==> src/rtl/qam_mod_core_if.sv <==
// rtl/qam_mod_core_if.sv - symbol-in / passband-sample-out bundle for qam_mod_core
interface qam_mod_core_if #(
    parameter int PHASE_W = 16,
    parameter int DATA_W  = 12
);
    logic [1:0]               mode;
    logic [PHASE_W-1:0]       fcw;
    logic                     din_valid;
    logic [5:0]               din;
    logic                     din_ready;
    logic                     qam_valid;
    logic signed [DATA_W-1:0] qam_out;
    logic                     sym_start;

    modport master (
        output mode, fcw, din_valid, din,
        input  din_ready, qam_valid, qam_out, sym_start
    );

    modport slave (
        input  mode, fcw, din_valid, din,
        output din_ready, qam_valid, qam_out, sym_start
    );
endinterface

==> src/rtl/qam_mod_core.sv <==
// rtl/qam_mod_core.sv - QPSK/16/64-QAM Gray mapper with NCO upconversion; QAM_PHASE_SYNC_EN zeroes phase at burst start
module qam_mod_core #(
    parameter int CAR_W   = 8,
    parameter int LUT_AW  = 6,
    parameter int PHASE_W = 16,
    parameter int SPS     = 16,
    parameter int DATA_W  = 12
) (
    input  logic          axi_clk,
    input  logic          axi_rst,
    qam_mod_core_if.slave bus
);
    localparam int LUT_DEPTH = 1 << LUT_AW;
    localparam int PROD_W    = CAR_W + 4;
    localparam int DIFF_W    = PROD_W + 1;
    localparam int CNT_W     = $clog2(SPS);
    localparam logic [CNT_W-1:0] CNT_LAST = CNT_W'(SPS - 1);

    if (DATA_W < CAR_W + 4) begin : g_bad_data_w
        $error("DATA_W must be at least CAR_W+4");
    end
    if (PHASE_W <= LUT_AW) begin : g_bad_phase_w
        $error("PHASE_W must exceed LUT_AW");
    end
    if (SPS < 2) begin : g_bad_sps
        $error("SPS must be at least 2");
    end

    // Table contents are elaboration constants; the series avoids relying on $sin support in synthesis.
    function automatic logic signed [CAR_W-1:0] lut_entry(input int k, input logic want_cos);
        real x, term, acc, amp, v;
        int  r;
        x = 6.283185307179586 * $itor(k) / $itor(LUT_DEPTH);
        if (x > 3.141592653589793) x = x - 6.283185307179586;
        amp  = $itor((1 << (CAR_W - 1)) - 1);
        term = want_cos ? 1.0 : x;
        acc  = term;
        for (int n = 1; n < 16; n++) begin
            if (want_cos) term = -term * x * x / $itor((2 * n - 1) * (2 * n));
            else          term = -term * x * x / $itor((2 * n) * (2 * n + 1));
            acc = acc + term;
        end
        v = amp * acc;
        r = (v >= 0.0) ? $rtoi(v + 0.5) : -$rtoi(0.5 - v);
        return r[CAR_W-1:0];
    endfunction

    function automatic logic signed [3:0] level_qpsk(input logic g);
        return {~g, ~g, ~g, 1'b1};
    endfunction

    function automatic logic signed [3:0] level_16(input logic [1:0] g);
        return {~g[1], ~g[1], g[1] ^ g[0], 1'b1};
    endfunction

    // Gray-decode to binary b, then level = 2b - 7 written as an MSB flip.
    function automatic logic signed [3:0] level_64(input logic [2:0] g);
        logic [2:0] b;
        b[2] = g[2];
        b[1] = g[2] ^ g[1];
        b[0] = g[2] ^ g[1] ^ g[0];
        return {~b[2], b[1], b[0], 1'b1};
    endfunction

    typedef enum logic {IDLE, RUN} state_t;

    state_t                   state, state_next;
    logic [CNT_W-1:0]         cnt, cnt_next;
    logic                     ready_c;
    logic                     accept, burst_start;
    logic [PHASE_W-1:0]       phase, phase_eff;
    logic [LUT_AW-1:0]        lut_addr;
    logic signed [CAR_W-1:0]  sin_tab [LUT_DEPTH];
    logic signed [CAR_W-1:0]  cos_tab [LUT_DEPTH];
    logic signed [CAR_W-1:0]  sin_r, cos_r;
    logic signed [3:0]        lvl_i, lvl_q, i_r, q_r;
    logic signed [PROD_W-1:0] prod_i, prod_q;
    logic signed [DIFF_W-1:0] diff;
    logic                     valid_r, start_r;
    logic signed [DATA_W-1:0] out_r;

    for (genvar k = 0; k < LUT_DEPTH; k++) begin : g_lut
        assign sin_tab[k] = lut_entry(k, 1'b0);
        assign cos_tab[k] = lut_entry(k, 1'b1);
    end

    always_comb begin
        lvl_i = '0;
        lvl_q = '0;
        case (bus.mode)
            2'b00: begin
                lvl_i = level_qpsk(bus.din[1]);
                lvl_q = level_qpsk(bus.din[0]);
            end
            2'b10: begin
                lvl_i = level_64(bus.din[5:3]);
                lvl_q = level_64(bus.din[2:0]);
            end
            default: begin
                lvl_i = level_16(bus.din[3:2]);
                lvl_q = level_16(bus.din[1:0]);
            end
        endcase
    end

    always_comb begin
        state_next = state;
        cnt_next   = cnt;
        ready_c    = 1'b0;
        case (state)
            IDLE: begin
                ready_c = 1'b1;
                if (bus.din_valid) begin
                    state_next = RUN;
                    cnt_next   = '0;
                end
            end
            RUN: begin
                cnt_next = cnt + 1'b1;
                if (cnt == CNT_LAST) begin
                    ready_c  = 1'b1;
                    cnt_next = '0;
                    if (!bus.din_valid) state_next = IDLE;
                end
            end
            default: state_next = IDLE;
        endcase
    end

    assign accept      = bus.din_valid & ready_c;
    assign burst_start = accept & (state == IDLE);

`ifdef QAM_PHASE_SYNC_EN
    assign phase_eff = burst_start ? '0 : phase;
`else
    assign phase_eff = phase;
`endif

    assign lut_addr = phase_eff[PHASE_W-1 -: LUT_AW];

    always_ff @(posedge axi_clk or posedge axi_rst) begin
        if (axi_rst) begin
            state <= IDLE;
            cnt   <= '0;
            phase <= '0;
            sin_r <= '0;
            cos_r <= '0;
            i_r   <= '0;
            q_r   <= '0;
        end else begin
            state <= state_next;
            cnt   <= cnt_next;
            phase <= phase_eff + bus.fcw;
            sin_r <= sin_tab[lut_addr];
            cos_r <= cos_tab[lut_addr];
            if (accept) begin
                i_r <= lvl_i;
                q_r <= lvl_q;
            end
        end
    end

    assign prod_i = PROD_W'(i_r) * PROD_W'(cos_r);
    assign prod_q = PROD_W'(q_r) * PROD_W'(sin_r);
    assign diff   = DIFF_W'(prod_i) - DIFF_W'(prod_q);

    // RUN state doubles as the stage-1 valid: its cycles line up with the registered symbol samples.
    always_ff @(posedge axi_clk or posedge axi_rst) begin
        if (axi_rst) begin
            valid_r <= 1'b0;
            start_r <= 1'b0;
            out_r   <= '0;
        end else begin
            valid_r <= (state == RUN);
            start_r <= (state == RUN) && (cnt == '0);
            out_r   <= (state == RUN) ? DATA_W'(diff) : '0;
        end
    end

    assign bus.din_ready = ready_c;
    assign bus.qam_valid = valid_r;
    assign bus.sym_start = start_r;
    assign bus.qam_out   = out_r;
endmodule

==> src/flat_wrapper.sv <==
// flat-port wrapper written by rule: the top's interface ports become plain ports
module qam_mod_core_flat 
#(
    parameter int CAR_W   = 8,
    parameter int LUT_AW  = 6,
    parameter int PHASE_W = 16,
    parameter int SPS     = 16,
    parameter int DATA_W  = 12
)
  (axi_clk, axi_rst, bus_mode, bus_fcw, bus_din_valid, bus_din, bus_din_ready, bus_qam_valid, bus_qam_out, bus_sym_start);
  qam_mod_core_if #(.PHASE_W(PHASE_W), .DATA_W(DATA_W)) bus_i ();
  input  logic axi_clk;
  input  logic axi_rst;
  input wire logic [$bits(bus_i.mode)-1:0] bus_mode;
  input wire logic [$bits(bus_i.fcw)-1:0] bus_fcw;
  input wire logic [$bits(bus_i.din_valid)-1:0] bus_din_valid;
  input wire logic [$bits(bus_i.din)-1:0] bus_din;
  output wire logic [$bits(bus_i.din_ready)-1:0] bus_din_ready;
  output wire logic [$bits(bus_i.qam_valid)-1:0] bus_qam_valid;
  output wire logic [$bits(bus_i.qam_out)-1:0] bus_qam_out;
  output wire logic [$bits(bus_i.sym_start)-1:0] bus_sym_start;
  assign bus_i.mode = bus_mode;
  assign bus_i.fcw = bus_fcw;
  assign bus_i.din_valid = bus_din_valid;
  assign bus_i.din = bus_din;
  assign bus_din_ready = bus_i.din_ready;
  assign bus_qam_valid = bus_i.qam_valid;
  assign bus_qam_out = bus_i.qam_out;
  assign bus_sym_start = bus_i.sym_start;
  qam_mod_core #(.CAR_W(CAR_W), .LUT_AW(LUT_AW), .PHASE_W(PHASE_W), .SPS(SPS), .DATA_W(DATA_W)) u_core (.axi_clk(axi_clk), .axi_rst(axi_rst), .bus(bus_i));
endmodule
==> config.mk <==
export PLATFORM = asap7
export DESIGN_NAME = qam_mod_core_flat
export DESIGN_NICKNAME = d
export VERILOG_FILES = /design/src/rtl/qam_mod_core_if.sv /design/src/rtl/qam_mod_core.sv /design/src/flat_wrapper.sv
export SDC_FILE = /design/constraint.sdc
export NUM_CORES = 1
export LEC_CHECK = 0
export BUFFER_PORTS_ARGS = -buffer_cell BUFx2_ASAP7_75t_R
export CORE_AREA = 1 1 10.2 19.4
export CORNER = BC
export DETAILED_ROUTE_END_ITERATION = 6
export DIE_AREA = 0 0 11.2 20.4
export PLACE_DENSITY = 0.79
export SLEW_MARGIN = 15
export SYNTH_ARGS = -nofsm -noshare
export SYNTH_HDL_FRONTEND = slang
export SYNTH_SLANG_ARGS = --single-unit
==> constraint.sdc <==
# times in ps, capacitances in fF
create_clock -name axi_clk -period 635 [get_ports axi_clk]
set_input_delay 0 -clock axi_clk [delete_from_list [all_inputs] [get_ports axi_clk]]
set_output_delay 0 -clock axi_clk [all_outputs]
set_load 0.5 [all_outputs]
==> asap7_excerpts/config.mk <==
# Excerpt of asap7/config.mk
# The design's config.mk overrides what is set with ?=.
export DONT_USE_CELLS          = *x1p*_ASAP7* *xp*_ASAP7*
export DONT_USE_CELLS          += SDF* ICG*
export MIN_ROUTING_LAYER       ?= M2
export MIN_CLK_ROUTING_LAYER   ?= M4
export MAX_ROUTING_LAYER       ?= M7
==> asap7_excerpts/tech.lef <==
# Excerpt of asap7/lef/asap7_tech_1x_201209.lef
LAYER M1
  TYPE ROUTING ;
  DIRECTION VERTICAL ;
  PITCH 0.036 ;
  WIDTH 0.018 ;
END M1
LAYER M2
  TYPE ROUTING ;
  DIRECTION HORIZONTAL ;
  WIDTH 0.018 ;
  PITCH 0.045 0.036 ;
END M2
LAYER M3
  TYPE ROUTING ;
  DIRECTION VERTICAL ;
  PITCH 0.036 ;
  WIDTH 0.018 ;
END M3
LAYER M4
  TYPE ROUTING ;
  DIRECTION HORIZONTAL ;
  PITCH 0.048 ;
  WIDTH 0.024 ;
END M4
LAYER M5
  TYPE ROUTING ;
  DIRECTION VERTICAL ;
  PITCH 0.048 ;
  WIDTH 0.024 ;
END M5
LAYER M6
  TYPE ROUTING ;
  DIRECTION HORIZONTAL ;
  PITCH 0.064 ;
  WIDTH 0.032 ;
END M6
LAYER M7
  TYPE ROUTING ;
  DIRECTION VERTICAL ;
  PITCH 0.064 ;
  WIDTH 0.032 ;
  TYPE ROUTING ;
  DIRECTION VERTICAL ;
END M7
# Excerpt of asap7/lef/asap7sc7p5t_28_R_1x_220121a.lef
SITE asap7sc7p5t
  CLASS CORE ;
  SIZE 0.054 BY 0.270 ;
END asap7sc7p5t
==> asap7_excerpts/setRC.tcl <==
# Excerpt of asap7/setRC.tcl
# Resistance in kohm and capacitance in fF, per um of wire. Final timing uses extracted values instead.
set_layer_rc -layer M2 -resistance 4.62311E-02 -capacitance 1.84542E-01
set_layer_rc -layer M3 -resistance 3.63251E-02 -capacitance 1.53955E-01
set_layer_rc -layer M4 -resistance 2.03083E-02 -capacitance 1.89434E-01
set_layer_rc -layer M5 -resistance 1.93005E-02 -capacitance 1.71593E-01
set_layer_rc -layer M6 -resistance 1.18619E-02 -capacitance 1.76146E-01
set_layer_rc -layer M7 -resistance 1.25311E-02 -capacitance 1.47030E-01
set_wire_rc -signal -resistance 3.23151E-02 -capacitance 1.73323E-01
set_wire_rc -clock -resistance 5.13971E-02 -capacitance 1.44549E-01
==> asap7_excerpts/cells.lib <==
/* Parts of the Liberty data used for synthesis and timing (excerpt, values as in the source).
   Cells: for some kinds of gate, the type with the most instances after synthesis of run 1. It also
   covers part of the worst setup path after layout of run 1. Delay tables are given for some arcs
   of that path. Where several tables fit an arc's edges, the slowest sets its delay; tables that
   set no delay on this path are left out. The other tables are samples, cut to their first index
   points. Units and nominal conditions, the same in each file, are given once. Other cells,
   attributes and tables are omitted. */
/* asap7/lib/NLDM/asap7sc7p5t_AO_RVT_FF_nldm_211120.lib.gz */
library (asap7sc7p5t_AO_RVT_FF_nldm_211120) {
  delay_model : table_lookup;
  capacitive_load_unit (1,ff);
  leakage_power_unit : "1pW";
  time_unit : "1ps";
  voltage_unit : "1V";
  nom_temperature : 0;
  nom_voltage : 0.77;
  operating_conditions (PVT_0P77V_0C) {
    process : 1;
    temperature : 0;
    voltage : 0.77;
  }
  lu_table_template (delay_template_7x7_x1) {
    variable_1 : input_net_transition;
    variable_2 : total_output_net_capacitance;
  }
  cell (AO21x1_ASAP7_75t_R) {
    area : 0.08748;
    leakage_power () {
      value : 82.0151;
    }
    pin (Y) {
      direction : output;
      function : "(A1 * A2) + (B)";
    }
    pin (A1) {
      direction : input;
      capacitance : 0.620008;
    }
    pin (A2) {
      direction : input;
      capacitance : 0.634173;
    }
    pin (B) {
      direction : input;
      capacitance : 0.634463;
    }
  }
  cell (AO32x1_ASAP7_75t_R) {
    area : 0.11664;
    pin (Y) {
      direction : output;
      function : "(A1 * A2 * A3) + (B1 * B2)";
      timing () {
        related_pin : "A1";
        timing_sense : positive_unate;
        timing_type : combinational;
        when : "(A2 * A3 * B1 * !B2)";
        cell_fall (delay_template_7x7_x1) {
          index_1 ("5, 10, 20, 40, 80, 160, 320");
          index_2 ("0.72, 1.44, 2.88, 5.76, 11.52, 23.04, 46.08");
          values ( \
            "19.0594, 21.4752, 25.5219, 32.6921, 46.241, 72.9245, 126.167", \
            "20.1212, 22.5202, 26.5851, 33.7685, 47.3109, 73.9946, 127.242", \
            "22.2745, 24.6839, 28.7364, 35.9166, 49.4626, 76.1512, 129.395", \
            "25.8378, 28.3334, 32.4713, 39.7954, 53.3526, 80.054, 133.298", \
            "31.3692, 34.0293, 38.3003, 45.7077, 59.4273, 86.2026, 139.462", \
            "39.832, 42.6847, 47.2211, 54.7977, 68.5807, 95.3954, 148.819", \
            "52.8135, 55.9548, 60.9936, 68.9786, 83.1343, 110.038, 163.505" \
          );
        }
      }
    }
    pin (A1) {
      direction : input;
      capacitance : 0.555933;
    }
    pin (A2) {
      direction : input;
      capacitance : 0.469737;
    }
    pin (A3) {
      direction : input;
      capacitance : 0.517448;
    }
    pin (B1) {
      direction : input;
      capacitance : 0.485909;
    }
    pin (B2) {
      direction : input;
      capacitance : 0.443089;
    }
  }
}
/* asap7/lib/NLDM/asap7sc7p5t_INVBUF_RVT_FF_nldm_220122.lib.gz */
library (asap7sc7p5t_INVBUF_RVT_FF_nldm_211120) {
  cell (INVx1_ASAP7_75t_R) {
    area : 0.04374;
    leakage_power () {
      value : 32.6162;
    }
    pin (Y) {
      direction : output;
      function : "!A";
    }
    pin (A) {
      direction : input;
      capacitance : 0.683716;
    }
  }
}
/* asap7/lib/NLDM/asap7sc7p5t_SIMPLE_RVT_FF_nldm_211120.lib.gz */
library (asap7sc7p5t_SIMPLE_RVT_FF_nldm_250407) {
  lu_table_template (delay_template_7x7) {
    variable_1 : input_net_transition;
    variable_2 : total_output_net_capacitance;
  }
  power_lut_template (power_template_7x7) {
    variable_1 : input_transition_time;
    variable_2 : total_output_net_capacitance;
  }
  cell (FAx1_ASAP7_75t_R) {
    area : 0.20412;
    pin (CON) {
      direction : output;
      function : "(!A * !B) + (!A * !CI) + (!B * !CI)";
    }
    pin (SN) {
      direction : output;
      function : "(A * B * !CI) + (A * !B * CI) + (!A * B * CI) + (!A * !B * !CI)";
      timing () {
        related_pin : "B";
        timing_sense : positive_unate;
        timing_type : combinational;
        when : "(!A * CI)";
        cell_fall (delay_template_7x7) {
          index_1 ("5, 10, 20, 40, 80, 160, 320");
          index_2 ("0.72, 1.44, 2.88, 5.76, 11.52, 23.04, 46.08");
          values ( \
            "26.0642, 35.2077, 53.072, 88.2657, 158.28, 298.339, 577.99", \
            "27.3898, 36.5802, 54.5155, 89.7752, 159.843, 299.853, 579.414", \
            "30.2927, 39.5261, 57.5141, 92.8292, 163.034, 303.031, 582.783", \
            "35.8554, 45.5019, 63.7409, 99.1487, 169.394, 309.532, 589.118", \
            "43.9678, 55.1111, 75.2914, 111.829, 182.271, 322.397, 602.209", \
            "55.5913, 68.6726, 92.3052, 133.974, 207.855, 348.594, 628.31", \
            "72.643, 88.2233, 116.248, 165.319, 250.596, 399.648, 681" \
          );
        }
      }
      timing () {
        related_pin : "B";
        timing_sense : non_unate;
        timing_type : combinational;
        cell_fall (delay_template_7x7) {
          index_1 ("5, 10, 20, 40, 80, 160, 320");
          index_2 ("0.72, 1.44, 2.88, 5.76, 11.52, 23.04, 46.08");
          values ( \
            "26.0642, 35.2077, 53.072, 88.2657, 158.28, 298.339, 577.99", \
            "27.3898, 36.5802, 54.5155, 89.7752, 159.843, 299.853, 579.414", \
            "30.2927, 39.5261, 57.5141, 92.8292, 163.034, 303.031, 582.783", \
            "35.8554, 45.5019, 63.7409, 99.1487, 169.394, 309.532, 589.118", \
            "43.9678, 55.1111, 75.2914, 111.829, 182.271, 322.397, 602.209", \
            "55.5913, 68.6726, 92.3052, 133.974, 207.855, 348.594, 628.31", \
            "72.643, 88.2233, 116.248, 165.319, 250.596, 399.648, 681" \
          );
        }
      }
    }
    pin (A) {
      direction : input;
      capacitance : 2.04328;
    }
    pin (B) {
      direction : input;
      capacitance : 2.24198;
    }
    pin (CI) {
      direction : input;
      capacitance : 1.65129;
    }
  }
  cell (NOR2x1_ASAP7_75t_R) {
    area : 0.08748;
    cell_leakage_power : 45.8729;
    leakage_power () {
      value : 45.8729;
    }
    pin (Y) {
      direction : output;
      function : "(!A * !B)";
    }
    pin (A) {
      direction : input;
      capacitance : 1.08944;
    }
    pin (B) {
      direction : input;
      capacitance : 1.10419;
    }
  }
  cell (XNOR2x1_ASAP7_75t_R) {
    area : 0.17496;
    pin (Y) {
      direction : output;
      function : "(A * B) + (!A * !B)";
      timing () {
        related_pin : "B";
        timing_sense : positive_unate;
        timing_type : combinational;
        when : "A";
        cell_fall (delay_template_7x7) {
          index_1 ("5, 10, 20, 40, 80, 160, 320");
          index_2 ("0.72, 1.44, 2.88, 5.76, 11.52, 23.04, 46.08");
          values ( \
            "12.7984, 14.541, 17.7088, 23.6464, 35.2547, 58.2376, 104.11", \
            "14.4769, 16.2106, 19.374, 25.3237, 36.9455, 59.9355, 105.808", \
            "17.4439, 19.1772, 22.3421, 28.3124, 39.9252, 62.9411, 108.824", \
            "21.6984, 23.4853, 26.6843, 32.6886, 44.311, 67.3414, 113.256", \
            "27.6138, 29.4802, 32.7527, 38.7506, 50.395, 73.4259, 119.31", \
            "35.854, 37.8868, 41.3263, 47.4095, 58.9865, 81.9792, 127.911", \
            "47.7367, 50.0179, 53.7534, 59.998, 71.5407, 94.4728, 140.307" \
          );
        }
      }
    }
    pin (A) {
      direction : input;
      capacitance : 1.68122;
    }
    pin (B) {
      direction : input;
      capacitance : 1.69924;
    }
  }
  cell (XNOR2x2_ASAP7_75t_R) {
    area : 0.16038;
    cell_leakage_power : 154.365;
    leakage_power () {
      value : 154.365;
    }
    pin (Y) {
      direction : output;
      function : "(A * B) + (!A * !B)";
      internal_power () {
        related_pin : "B";
        rise_power (power_template_7x7) {
          index_1 ("5, 10");
          index_2 ("1.44, 2.88");
          values ( \
            "1.28126, 1.30148", \
            "1.26902, 1.28803" \
          );
        }
      }
    }
    pin (A) {
      direction : input;
      capacitance : 1.08224;
    }
    pin (B) {
      direction : input;
      capacitance : 1.01434;
    }
  }
}
/* asap7/lib/NLDM/asap7sc7p5t_SEQ_RVT_FF_nldm_220123.lib */
library (asap7sc7p5t_SEQ_RVT_FF_nldm_220123) {
  power_lut_template (passive_power_template_7x1) {
    variable_1 : input_transition_time;
  }
  cell (DFFASRHQNx1_ASAP7_75t_R) {
    area : 0.37908;
    leakage_power () {
      value : 190.671;
    }
    pin (QN) {
      direction : output;
      function : "IQN";
    }
    pin (CLK) {
      direction : input;
      capacitance : 0.503152;
      internal_power () {
        when : "(!D * !RESETN * !SETN * !QN)";
        rise_power (passive_power_template_7x1) {
          index_1 ("5, 10");
          values ( \
            "0.3345, 0.32966" \
          );
        }
      }
    }
    pin (D) {
      direction : input;
      capacitance : 0.623429;
    }
    pin (RESETN) {
      direction : input;
      capacitance : 0.802909;
    }
    pin (SETN) {
      direction : input;
      capacitance : 1.16446;
    }
    ff (IQN,IQNN) {
      clear : "!SETN";
      clocked_on : "CLK";
      next_state : "!D";
      preset : "!RESETN";
    }
  }
}
* Use of the excerpt's cells after synthesis of run 1
** Instances and area
- INVx1 :: number 138, area 6.036 sq um
- AO21x1 :: number 59, area 5.161 sq um
- DFFASRHQNx1 :: number 58, area 21.987 sq um
- XNOR2x2 :: number 58, area 9.302 sq um
- NOR2x1 :: number 56, area 4.899 sq um
- FAx1 :: number 52, area 10.614 sq um
- AO32x1 :: number 9, area 1.050 sq um
- XNOR2x1 :: number 7, area 1.225 sq um
- other types (30) :: number 352, area 37.121 sq um
- all cells :: number 789, area 97.394 sq um

* Cell delays on the worst setup path of the routed design of run 1
With extracted wires. A load is pins plus wire; the timer also models wire resistance, so a delay can differ from the table's value at that load.
** Start of the path
- Kind :: flip-flop to flip-flop
- Launch clock arrival :: 46.2 ps
** Arc by arc
- DFFASRHQNx1 :: pins CLK->QN, edge in and out rise->rise, input wire delay 0.0 ps, slew at the input 15.0 ps, fanout 14, output load 14.90 fF, arc delay 83.5 ps
- NOR2x1 :: pins A->Y, edge in and out rise->fall, input wire delay 2.2 ps, slew at the input 99.6 ps, fanout 1, output load 2.30 fF, arc delay 27.8 ps
- FAx1 :: pins B->SN, edge in and out fall->fall, input wire delay 0.1 ps, slew at the input 32.6 ps, fanout 1, output load 0.87 fF, arc delay 35.7 ps
- INVx1 :: pins A->Y, edge in and out fall->rise, input wire delay 0.1 ps, slew at the input 24.4 ps, fanout 1, output load 1.74 fF, arc delay 13.4 ps
- FAx1 :: pins CI->SN, edge in and out rise->fall, input wire delay 0.1 ps, slew at the input 16.7 ps, fanout 1, output load 0.75 fF, arc delay 29.9 ps
- INVx1 :: pins A->Y, edge in and out fall->rise, input wire delay 0.1 ps, slew at the input 20.8 ps, fanout 1, output load 1.76 fF, arc delay 12.7 ps
- FAx1 :: pins CI->SN, edge in and out rise->fall, input wire delay 0.1 ps, slew at the input 15.9 ps, fanout 1, output load 0.74 fF, arc delay 29.6 ps
- INVx1 :: pins A->Y, edge in and out fall->rise, input wire delay 0.1 ps, slew at the input 20.6 ps, fanout 1, output load 2.30 fF, arc delay 14.3 ps
- FAx1 :: pins B->SN, edge in and out rise->fall, input wire delay 0.1 ps, slew at the input 18.7 ps, fanout 7, output load 6.71 fF, arc delay 102.6 ps
- XNOR2x1 :: pins B->Y, edge in and out fall->fall, input wire delay 0.6 ps, slew at the input 133.7 ps, fanout 2, output load 2.63 fF, arc delay 37.8 ps
- XNOR2x1 :: pins B->Y, edge in and out fall->fall, input wire delay 0.3 ps, slew at the input 32.8 ps, fanout 3, output load 2.36 fF, arc delay 23.9 ps
- OR4x1 :: pins B->Y, edge in and out fall->fall, input wire delay 0.1 ps, slew at the input 19.4 ps, fanout 1, output load 0.68 fF, arc delay 26.6 ps
- OR3x1 :: pins C->Y, edge in and out fall->fall, input wire delay 0.0 ps, slew at the input 9.7 ps, fanout 2, output load 1.59 fF, arc delay 23.5 ps
- AO32x1 :: pins A1->Y, edge in and out fall->fall, input wire delay 0.1 ps, slew at the input 13.1 ps, fanout 6, output load 6.10 fF, arc delay 34.1 ps
- AOI221x1 :: pins B2->Y, edge in and out fall->rise, input wire delay 1.9 ps, slew at the input 37.0 ps, fanout 1, output load 0.73 fF, arc delay 15.7 ps
- OR4x1 :: pins B->Y, edge in and out rise->rise, input wire delay 0.1 ps, slew at the input 25.5 ps, fanout 1, output load 0.75 fF, arc delay 15.1 ps
- AND3x2 :: pins C->Y, edge in and out rise->rise, input wire delay 0.0 ps, slew at the input 7.3 ps, fanout 1, output load 0.67 fF, arc delay 19.6 ps
** At the end point
- Arrival time :: 598.0 ps
- Required time :: 668.8 ps
- Slack :: 70.8 ps

==> results of run 1 <==
[worst register-to-register path, stage by stage, from the launching register on]
cell         delay (ps)
DFFASRHQNx1          84
NOR2x1               30
FAx1                 36
INVx1                13
FAx1                 30
INVx1                13
FAx1                 30
INVx1                14
FAx1                103
XNOR2x1              38
XNOR2x1              24
OR4x1                27
OR3x1                24
AO32x1               34
AOI221x1             18
OR4x1                15
AND3x2               20
[final cells by class]
type / count / area, sq um
inverters: 139 / 6.09
clock buffers: 11 / 1.27
tie cells: 58 / 2.54
multi-input cells: 540 / 65.2
flip-flops and latches: 58 / 22.0
fillers: 903 / 56.2
well taps: 134 / 3.91
clock inverters: 4 / 0.321
repair buffers: 103 / 7.60
[state kept, by name (all words and copies together), names as in the netlist]
register and count:
u_core.bus.sym_start 1, u_core.i_r 3, u_core.q_r 4, u_core.bus.qam_valid 1, u_core.cos_r 8, u_core.cnt 4, u_core.phase 16, u_core.sin_r 8
u_core.bus.qam_out 12, u_core.state 1
[per-layer routing]
layer	vias to the layer above	part of all wire [%]
M7	-	0
M6	0	0
M5	0	2.5
M4	44	5.0
M3	256	66
M2	3735	27
M1	2604	-
[kinds of logic after synthesis]
family	after synthesis	synth area share, %
fa+ha+maj	74	13.9
compound gates	171	19.9
simple gates	213	19.5
buf+inv	190	10.4
other cells	1	0.0449
flops	58	22.6
xor+xnor	82	13.6
[Yosys cell counts, types with 13 or more instances]
library cell	number	area (sq um)
AND2x2	38	3.32
AND3x1	24	2.10
AO21x1	59	5.16
AO221x1	13	1.90
BUFx2	46	3.35
DFFASRHQNx1	58	22.0
FAx1	52	10.6
INVx1	138	6.04
MAJx2	22	2.89
NAND2x1	27	2.36
NOR2x1	56	4.90
OA21x2	31	3.16
OAI21x1	15	1.75
OR2x2	26	2.27
OR3x1	22	1.92
XNOR2x2	58	9.30
XOR2x2	17	2.73
[placed cells by master, fill, tap and decap left out, types with 2 or more instances in the layout]
master / n
INVx1: 138
BUFx2: 97
AO21x1: 59
XNOR2x2: 58
DFFASRHQNx1: 58
TIEHIx1: 58
NOR2x1: 56
FAx1: 52
AND2x2: 38
OA21x2: 31
NAND2x1: 27
OR2x2: 26
AND3x1: 24
OR3x1: 22
MAJx2: 22
XOR2x2: 17
OAI21x1: 15
AO221x1: 13
AOI21x1: 12
OR4x1: 12
OA211x2: 11
AO32x1: 9
BUFx4: 9
XNOR2x1: 7
BUFx3: 6
AOI211x1: 5
AND4x1: 4
AOI221x1: 4
AO22x1: 4
INVx3: 3
NOR2x2: 2
AO211x2: 2
OAI22x1: 2
BUFx8: 2
[how the worst max path moves through the flow]
stage | startpoint | end | slack [ps] | cells after the start
floorplan | u_core.q_r[0] | u_core.bus.qam_out[10] | 110 | 17
global placement | u_core.q_r[0] | u_core.bus.qam_out[11] | 79 | 16
detailed placement | u_core.q_r[0] | u_core.bus.qam_out[11] | 74 | 16
CTS | u_core.q_r[0] | u_core.bus.qam_out[11] | 73 | 16
global route | u_core.q_r[0] | u_core.bus.qam_out[11] | 45 | 16
finish | u_core.q_r[0] | u_core.bus.qam_out[11] | 71 | 16
[through the flow]
step | setup WS, ps | hold slack, ps | instances
finish | 70.8 | 1.83 | 1047
global route | 45.1 | 0.133 | 1047
CTS | 72.8 | 1.14 | 1047
detailed placement | 74.2 | 19.8 | 976
global placement | 78.7 | 19.4 | 976
floorplan | 110 | 5.82 | 846
[repair_timing]
item,in CTS,in global routing
endpoints found under the hold margin,85,0
endpoints found under the setup margin,0,0
hold buffers,56,0
==> metrics.txt, run 1 <==
Period minus WS final=564 ps; CP Class=flop to flop; placed cell area=103 sq um; Die W=11.2 microns; die span in y=20.4 microns; RSZ-0062 raised after global routing=no; drt pass-1 iters=4; reg2reg path depth=16; unique cell type count in the Yosys netlist=38; M3 Track Usage GR=26.6%; Slew HR=31.4%; worst hold-check path type=input pin to asynchronous set/reset pin; Layout area overhead=11.8%; Worst Tran Pin Value=219 ps; Buf/Inv on CP=3; fin area=109 sq um; post-CTS setup buffer count=0; first-pass GRT wire length=3.02 mm; via/cell ratio=6.34; Worst-Skew Late Latency=47 ps; Critical Path Sink Type=flop; Critical Path AT=598 ps; WL final=1.77 mm; Nets=988; Max Cap Viol=0; Remaining Overflow, GRT=0; Synth Register Bits=58; Die Area=228 sq um; clock sinks=58; setup TNS=0 ps; CTS tree=done; post-synthesis sequential area ratio=22.6%; Warnings, synthesis=1; fmax=1770 MHz; H-tree depth=3; GR M4 Demand/Resource=1.77%; wire length on M3=1.16 mm; syn avg cell area=0.123 sq um; clk buf depth=2; Core Util, Final=66.0%; # IOs=42; M2 Wirelength=477 microns; reg2reg start=u_core.q_r[0]; Final period util=88.9%; CP max FO=14; post-cts sizing count=0; residual DRC count=0; share of layout cells above drive strength 1=36.3%; setup violators final=0; Detail Route Antenna Nets=0; GR peak layer=M3; R2R Setup Slk=71 ps; Post-DP HPWL=1.39 mm; ys async rst share=100%; Clock Skew=3.18 ps; WL/cell=1.69 microns; Final GP Congestion=0.582; vias in the first global route=6714; ANT cells=0; slowest stage delay, CP=103 ps; Clk pin slew, worst setup/hold paths=16 ps; routed wl M4=88 microns; M2 usage=17.0%; Inserted Clock Buffers=9; Iteration-0 DRC Markers=169; Critical Path Start Type=flop; CP top delay family=adder cells; outcome=completed; via count=6639; clk root buf=BUFx4; crit-path cells=NOR2x1 > FAx1 > INVx1 > FAx1 > INVx1 > FAx1 > INVx1 > FAx1 > XNOR2x1 > XNOR2x1 > OR4x1 > OR3x1 > AO32x1 > AOI221x1 > OR4x1 > AND3x2; CP most frequent cell=FAx1; largest net degree at the start of global routing=59; core footprint=165 sq um; IO buf count=41; Slew Limit Fails=0; Slowest cell on crit path=FAx1; CP required=669 ps; synthesized cell area=97.4 sq um; final hold vios=0; Synth Instances=789; effective utilization at floorplan=59.0%; row count=67; GRT Util Overall=10.2%; ys flop type=DFFASRHQNx1; Reg-to-Reg End=u_core.bus.qam_out[11]
Power of run 1 is not shown: default switching activity piles up to over one toggle a cycle in this logic, so the estimate is an artifact.
==> run 2: changes to the inputs <==
- ABC_AREA: unset -> 1
- CORE_AREA: 1 1 10.2 19.4 -> 1 1 9.7 18.4
- DIE_AREA: 0 0 11.2 20.4 -> 0 0 10.7 19.4
==> metrics.txt, run 2 <==
Remaining Overflow, GRT=0; Area contributors post-synth=DFFASRHQNx1 25%, FAx1 12%, NOR2x1 9.4%; Buf/Inv on CP=5; CP required=667 ps; ys flop type=DFFASRHQNx1; effective utilization at floorplan=58.5%; syn avg cell area=0.121 sq um; Worst-Skew Late Latency=47 ps; setup TNS=0 ps; Final period util=80.9%; Warnings, synthesis=1; WL final=1.43 mm; Synth Instances=724; post-CTS setup buffer count=0; placed cell area=94.4 sq um; row count=64; Inserted Clock Buffers=9; fin area=101 sq um; reg2reg path depth=18; Slowest cell on crit path=DFFASRHQNx1; Post-DP HPWL=1.16 mm; ANT cells=0; fillcell total=814; first-pass GRT wire length=2.53 mm; outcome=completed; via count=5939; Detail Route Antenna Nets=0; Layout area overhead=15.5%; worst hold-check path type=input pin to flop; Reg-to-Reg End=u_core.bus.qam_out[11]; top-count cell post-synth=INVx1; Nets=950; setup violators final=0; Clk pin slew, worst setup/hold paths=14 ps; Period minus WS final=514 ps; reg2reg start=u_core.q_r[0]; drt pass-1 iters=4; post-synthesis xor/xnor area fraction=10.7%; Critical Path AT=546 ps; max reg flops=16; flip-flop and latch area=22.0 sq um; Synth Register Bits=58; slowest stage delay, CP=90 ps; Critical Path Start Type=flop; post-synthesis sequential area ratio=25.2%; Simple-Gate Fraction of Synth Area=21.2%; Final GP Congestion=0.557; Top reg by flops=u_core.phase; Die W=10.7 microns; Hold EP=u_core.phase[11]; die span in y=19.4 microns; CP Class=flop to flop; RSZ-0062 raised after global routing=no; # IOs=42; fmax=1950 MHz; Die Area=208 sq um; clk root buf=BUFx4; core footprint=149 sq um; ys async rst share=100%; residual DRC count=0; IO buf count=41; commonest non-fill, non-tap cell in the layout=INVx1; area of the multi-input gates=55.1 sq um; unique cell type count in the Yosys netlist=42; Critical Path Sink Type=flop; WL/cell=1.43 microns; R2R Setup Slk=121 ps; vias in the first global route=5956; Slew HR=53.8%; CP top delay family=adder cells; most frequent cells in the layout=177 x INVx1, 101 x BUFx2, 94 x NOR2x1; share of the synthesized area in the top cell type=25.2%; adder-cell area share of the yosys netlist=12.5%; crit-path cells=NOR2x1 > INVx1 > FAx1 > INVx1 > FAx1 > INVx1 > FAx1 > INVx1 > FAx1 > XOR2x2 > AO21x1 > NAND2x1 > NOR2x1 > AND2x2 > INVx1 > OAI21x1 > AND2x2 > NOR2x2; compound-gate portion of the synthesized area=18.7%; biggest area consumer among synthesized cells=DFFASRHQNx1; Hold Startpoint=bus_fcw[11]; clock sinks=58; final hold vios=0; largest net degree at the start of global routing=59; CP max FO=13; clk buf depth=2; synthesized cell area=87.3 sq um; Max Cap Viol=0; Hold Path Stages=4; H-tree depth=3; largest family of logic cells by synthesized area=simple AND/OR/NAND/NOR gates; CTS tree=done; Slew Limit Fails=0; GRT Util Overall=9.27%; share of layout cells above drive strength 1=27.3%; Iteration-0 DRC Markers=136; via/cell ratio=5.92; Clock Skew=3.33 ps; Worst Tran Pin Value=148 ps; CP most frequent cell=INVx1; top post-synthesis cells by count=177 x INVx1, 94 x NOR2x1, 58 x DFFASRHQNx1
run 2: cell types whose count changed after synthesis, moves of 19 or more:
cell	previous run	this run
OR3x1	22	2
OR2x2	26	2
XNOR2x2	58	12
NAND2x1	27	57
INVx1	138	177
MAJx2	22	2
NOR2x1	56	94
AND3x1	24	5
XOR2x2	17	42
BUFx2	46	12
run 2: kinds of logic after synthesis:
kind of cell             after synthesis
AO/OA/AOI/OAI                        147
XOR/XNOR                              58
adder cells (fa/ha/maj)               54
buffers and inverters                203
flip-flops                            58
other                                  1
AND/OR/NAND/NOR                      203
run 2: layout make-up:
class	instances	share of cell area, %
tie cells	58	2.52
repair buffers	101	7.32
well taps	128	3.70
clock buffers	15	2.03
flip-flops and latches	58	21.8
inverters	181	7.96
multi-input cells	462	54.7
run 2: worst min-delay path, delay by kind of cell:
kind	cells	cell delay [ps]
XOR/XNOR	2	37
buffers and inverters	2	24
run 2: worst max-delay path by stage:
| stage | start | end | cells after the start |
|---|---|---|---|
| 2_1_floorplan | u_core.q_r[0] | u_core.bus.qam_out[11] | 19 |
| 3_3_place_gp | u_core.q_r[0] | u_core.bus.qam_out[10] | 17 |
| 3_5_place_dp | u_core.q_r[0] | u_core.bus.qam_out[11] | 18 |
| 4_1_cts | u_core.q_r[0] | u_core.bus.qam_out[11] | 18 |
| 5_1_grt | u_core.q_r[0] | u_core.bus.qam_out[11] | 18 |
| 6_report | u_core.q_r[0] | u_core.bus.qam_out[11] | 18 |
run 2: per-layer routing:
layer	wire length (microns)	vias up	global-route usage [%]
M3	857	232	21.6
M4	88	40	2.22
M5	40	0	2.69
M1	-	2329	-
M6	0	0	0
M7	0	-	0
M2	448	3338	17.9
run 2: repair_timing:
item                      4_1_cts  5_1_grt
hold endpoints to repair       59        1
gates resized for setup         0        0
hold buffers                   58        1
run 2: metrics by stage:
step                      hold slack, ps  setup WS, ps  util [%]  cells
after detailed placement            20.2           124      63.3    929
after global placement              19.5           139      63.3    929
final                               2.65           121      67.5   1003
after global routing               0.706           107      67.5   1003
after CTS                          0.402           123      67.5   1002
after floorplan                     2.34           177         -    781
Power of run 2 is left out for the same reason.
==> run 3: changes to the inputs <==
- CORE_AREA: 1 1 9.7 18.4 -> 1 1 10 19
- DIE_AREA: 0 0 10.7 19.4 -> 0 0 11 20
- PLACE_DENSITY: 0.79 -> 0.78
- clock period: 635 -> 440 ps (I/O delays scaled with it)
==> metrics.txt, run 3 (synthesis gave the netlist of run 2 again) <==
Worst-Skew Late Latency=47 ps; Clk pin slew, worst setup/hold paths=18 ps; CP Class=flop to flop; share of layout cells above drive strength 1=33.2%; reg2reg start=u_core.q_r[0]; Inst Count DP=958; Critical Path Sink Type=flop; clk root buf=BUFx4; Final GP Congestion=0.591; max reg flops=16; origin of the worst setup path=u_core.q_r[0]; flip-flop and latch area=22.0 sq um; area of the multi-input gates=55.8 sq um; GRT Util Overall=9.08%; Die Area=220 sq um; WL/cell=1.47 microns; final hold vios=1; Detail Route Antenna Nets=0; effective utilization at floorplan=54.6%; largest net degree at the start of global routing=59; Reg-to-Reg End=u_core.bus.qam_out[10]; CP max FO=8; failing checks=negative hold slack, negative setup slack; hold slack=-0.410 ps; ANT cells=0; via/cell ratio=5.78; first-pass GRT wire length=2.64 mm; Iteration-0 DRC Markers=111; IO buf count=41; setup violators final=3; Critical Path AT=478 ps; RSZ-0062 raised after global routing=yes; reg2reg path depth=17; clock sinks=58; Remaining Overflow, GRT=0; Layout area overhead=21.6%; WL final=1.55 mm; outcome=finished, violations left; Top reg by flops=u_core.phase; clk buf depth=2; Critical Path Start Type=flop; Final period util=101%; Worst Tran Pin Value=129 ps; Slew Limit Fails=0; vias in the first global route=6238; fillcell total=836; H-tree depth=3; Period minus WS final=445 ps; Nets=998; Die W=11 microns; # IOs=42; critical path capture point=u_core.bus.qam_out[10]; Post-DP HPWL=1.30 mm; drt pass-1 iters=4; final std cells w/o fill=1056; CP required=473 ps; most frequent cells in the layout=170 x INVx1, 99 x BUFx2, 87 x NOR2x1; row count=66; worst hold-check path type=input pin to asynchronous set/reset pin; Clock Skew=3.73 ps; R2R Setup Slk=-5 ps; final worst setup slack=-4.80 ps; core footprint=160 sq um; Slew HR=59.6%; residual DRC count=0; CTS tree=done; Max Cap Viol=0; fmax=2250 MHz; die span in y=20 microns; commonest non-fill, non-tap cell in the layout=INVx1; via count=6105; Inserted Clock Buffers=9
[run 3: changes by cell type in the layout (fill, tap and decap cells not counted), sizes merged]
cell     change
INV          +6
CKINVDC      +1
BUF         +42
[run 3: cell type report]
class / count / area share, %
Tap cell: 132 / 3.63
Sequential cell: 58 / 20.7
Clock inverter: 7 / 0.797
Clock buffer: 9 / 0.866
Inverter: 181 / 7.69
Timing Repair Buffer: 149 / 11.3
Tie cell: 58 / 2.39
Multi-Input combinational cell: 462 / 52.6
[run 3: critical path, cell delays in order, from the launching register on]
cell,delay [ps]
DFFASRHQNx1,48
BUFx6f,19
BUFx6f,16
NOR2x2,8
FAx1,39
INVx1,14
XOR2x2,28
XOR2x2,27
FAx1,42
FAx1,50
BUFx3,20
FAx1,27
NOR2x2,16
OAI21x1,14
OR3x1,17
OA21x2,20
OAI21x1,8
AOI21x1,11
[run 3: per-layer routing]
layer | share of wire [%] | up-vias | GRT usage, % | wire, microns
M7 | 0 | - | 0 | 0
M6 | 0 | 0 | 0 | 0
M5 | 4.0 | 0 | 3.00 | 62
M4 | 4.5 | 51 | 1.84 | 70
M3 | 68 | 214 | 25.0 | 1060
M2 | 23 | 3414 | 12.7 | 361
M1 | - | 2426 | - | -
[run 3: metrics by stage]
stage | worst slack [ps] | setup TNS (ps) | util [%] | instance area (sq um)
2_1_floorplan | -0.226 | -0.226 | - | 90.1
3_3_place_gp | -4.04 | -5.70 | 60.9 | 97.3
3_5_place_dp | -10.4 | -29.8 | 60.9 | 97.3
4_1_cts | -2.20 | -4.34 | 65.4 | 104
5_1_grt | -17.9 | -65.5 | 66.4 | 106
6_report | -4.80 | -7.78 | 66.4 | 106
[run 3: timing repair]
item | 4_1_cts | 5_1_grt
hold buffers | 58 | 0
endpoints found under the hold margin | 86 | 0
setup endpoints to repair | 5 | 5
pin swaps | 14 | 38
resized for setup | 3 | 13
setup buffers | 10 | 14
[run 3: worst min path at each step]
stage / endpoint / slack, ps / cells past startpoint
after CTS: u_core.phase[11] / 0.2 / 4
after floorplan: u_core.q_r[0] / 2 / 1
after global placement: u_core.q_r[0] / 20 / 2
final: u_core.phase[1] / -0.4 / 4
after detailed placement: u_core.q_r[0] / 20 / 2
after global routing: u_core.phase[11] / 0.6 / 4
Power of run 3 is left out for the same reason.
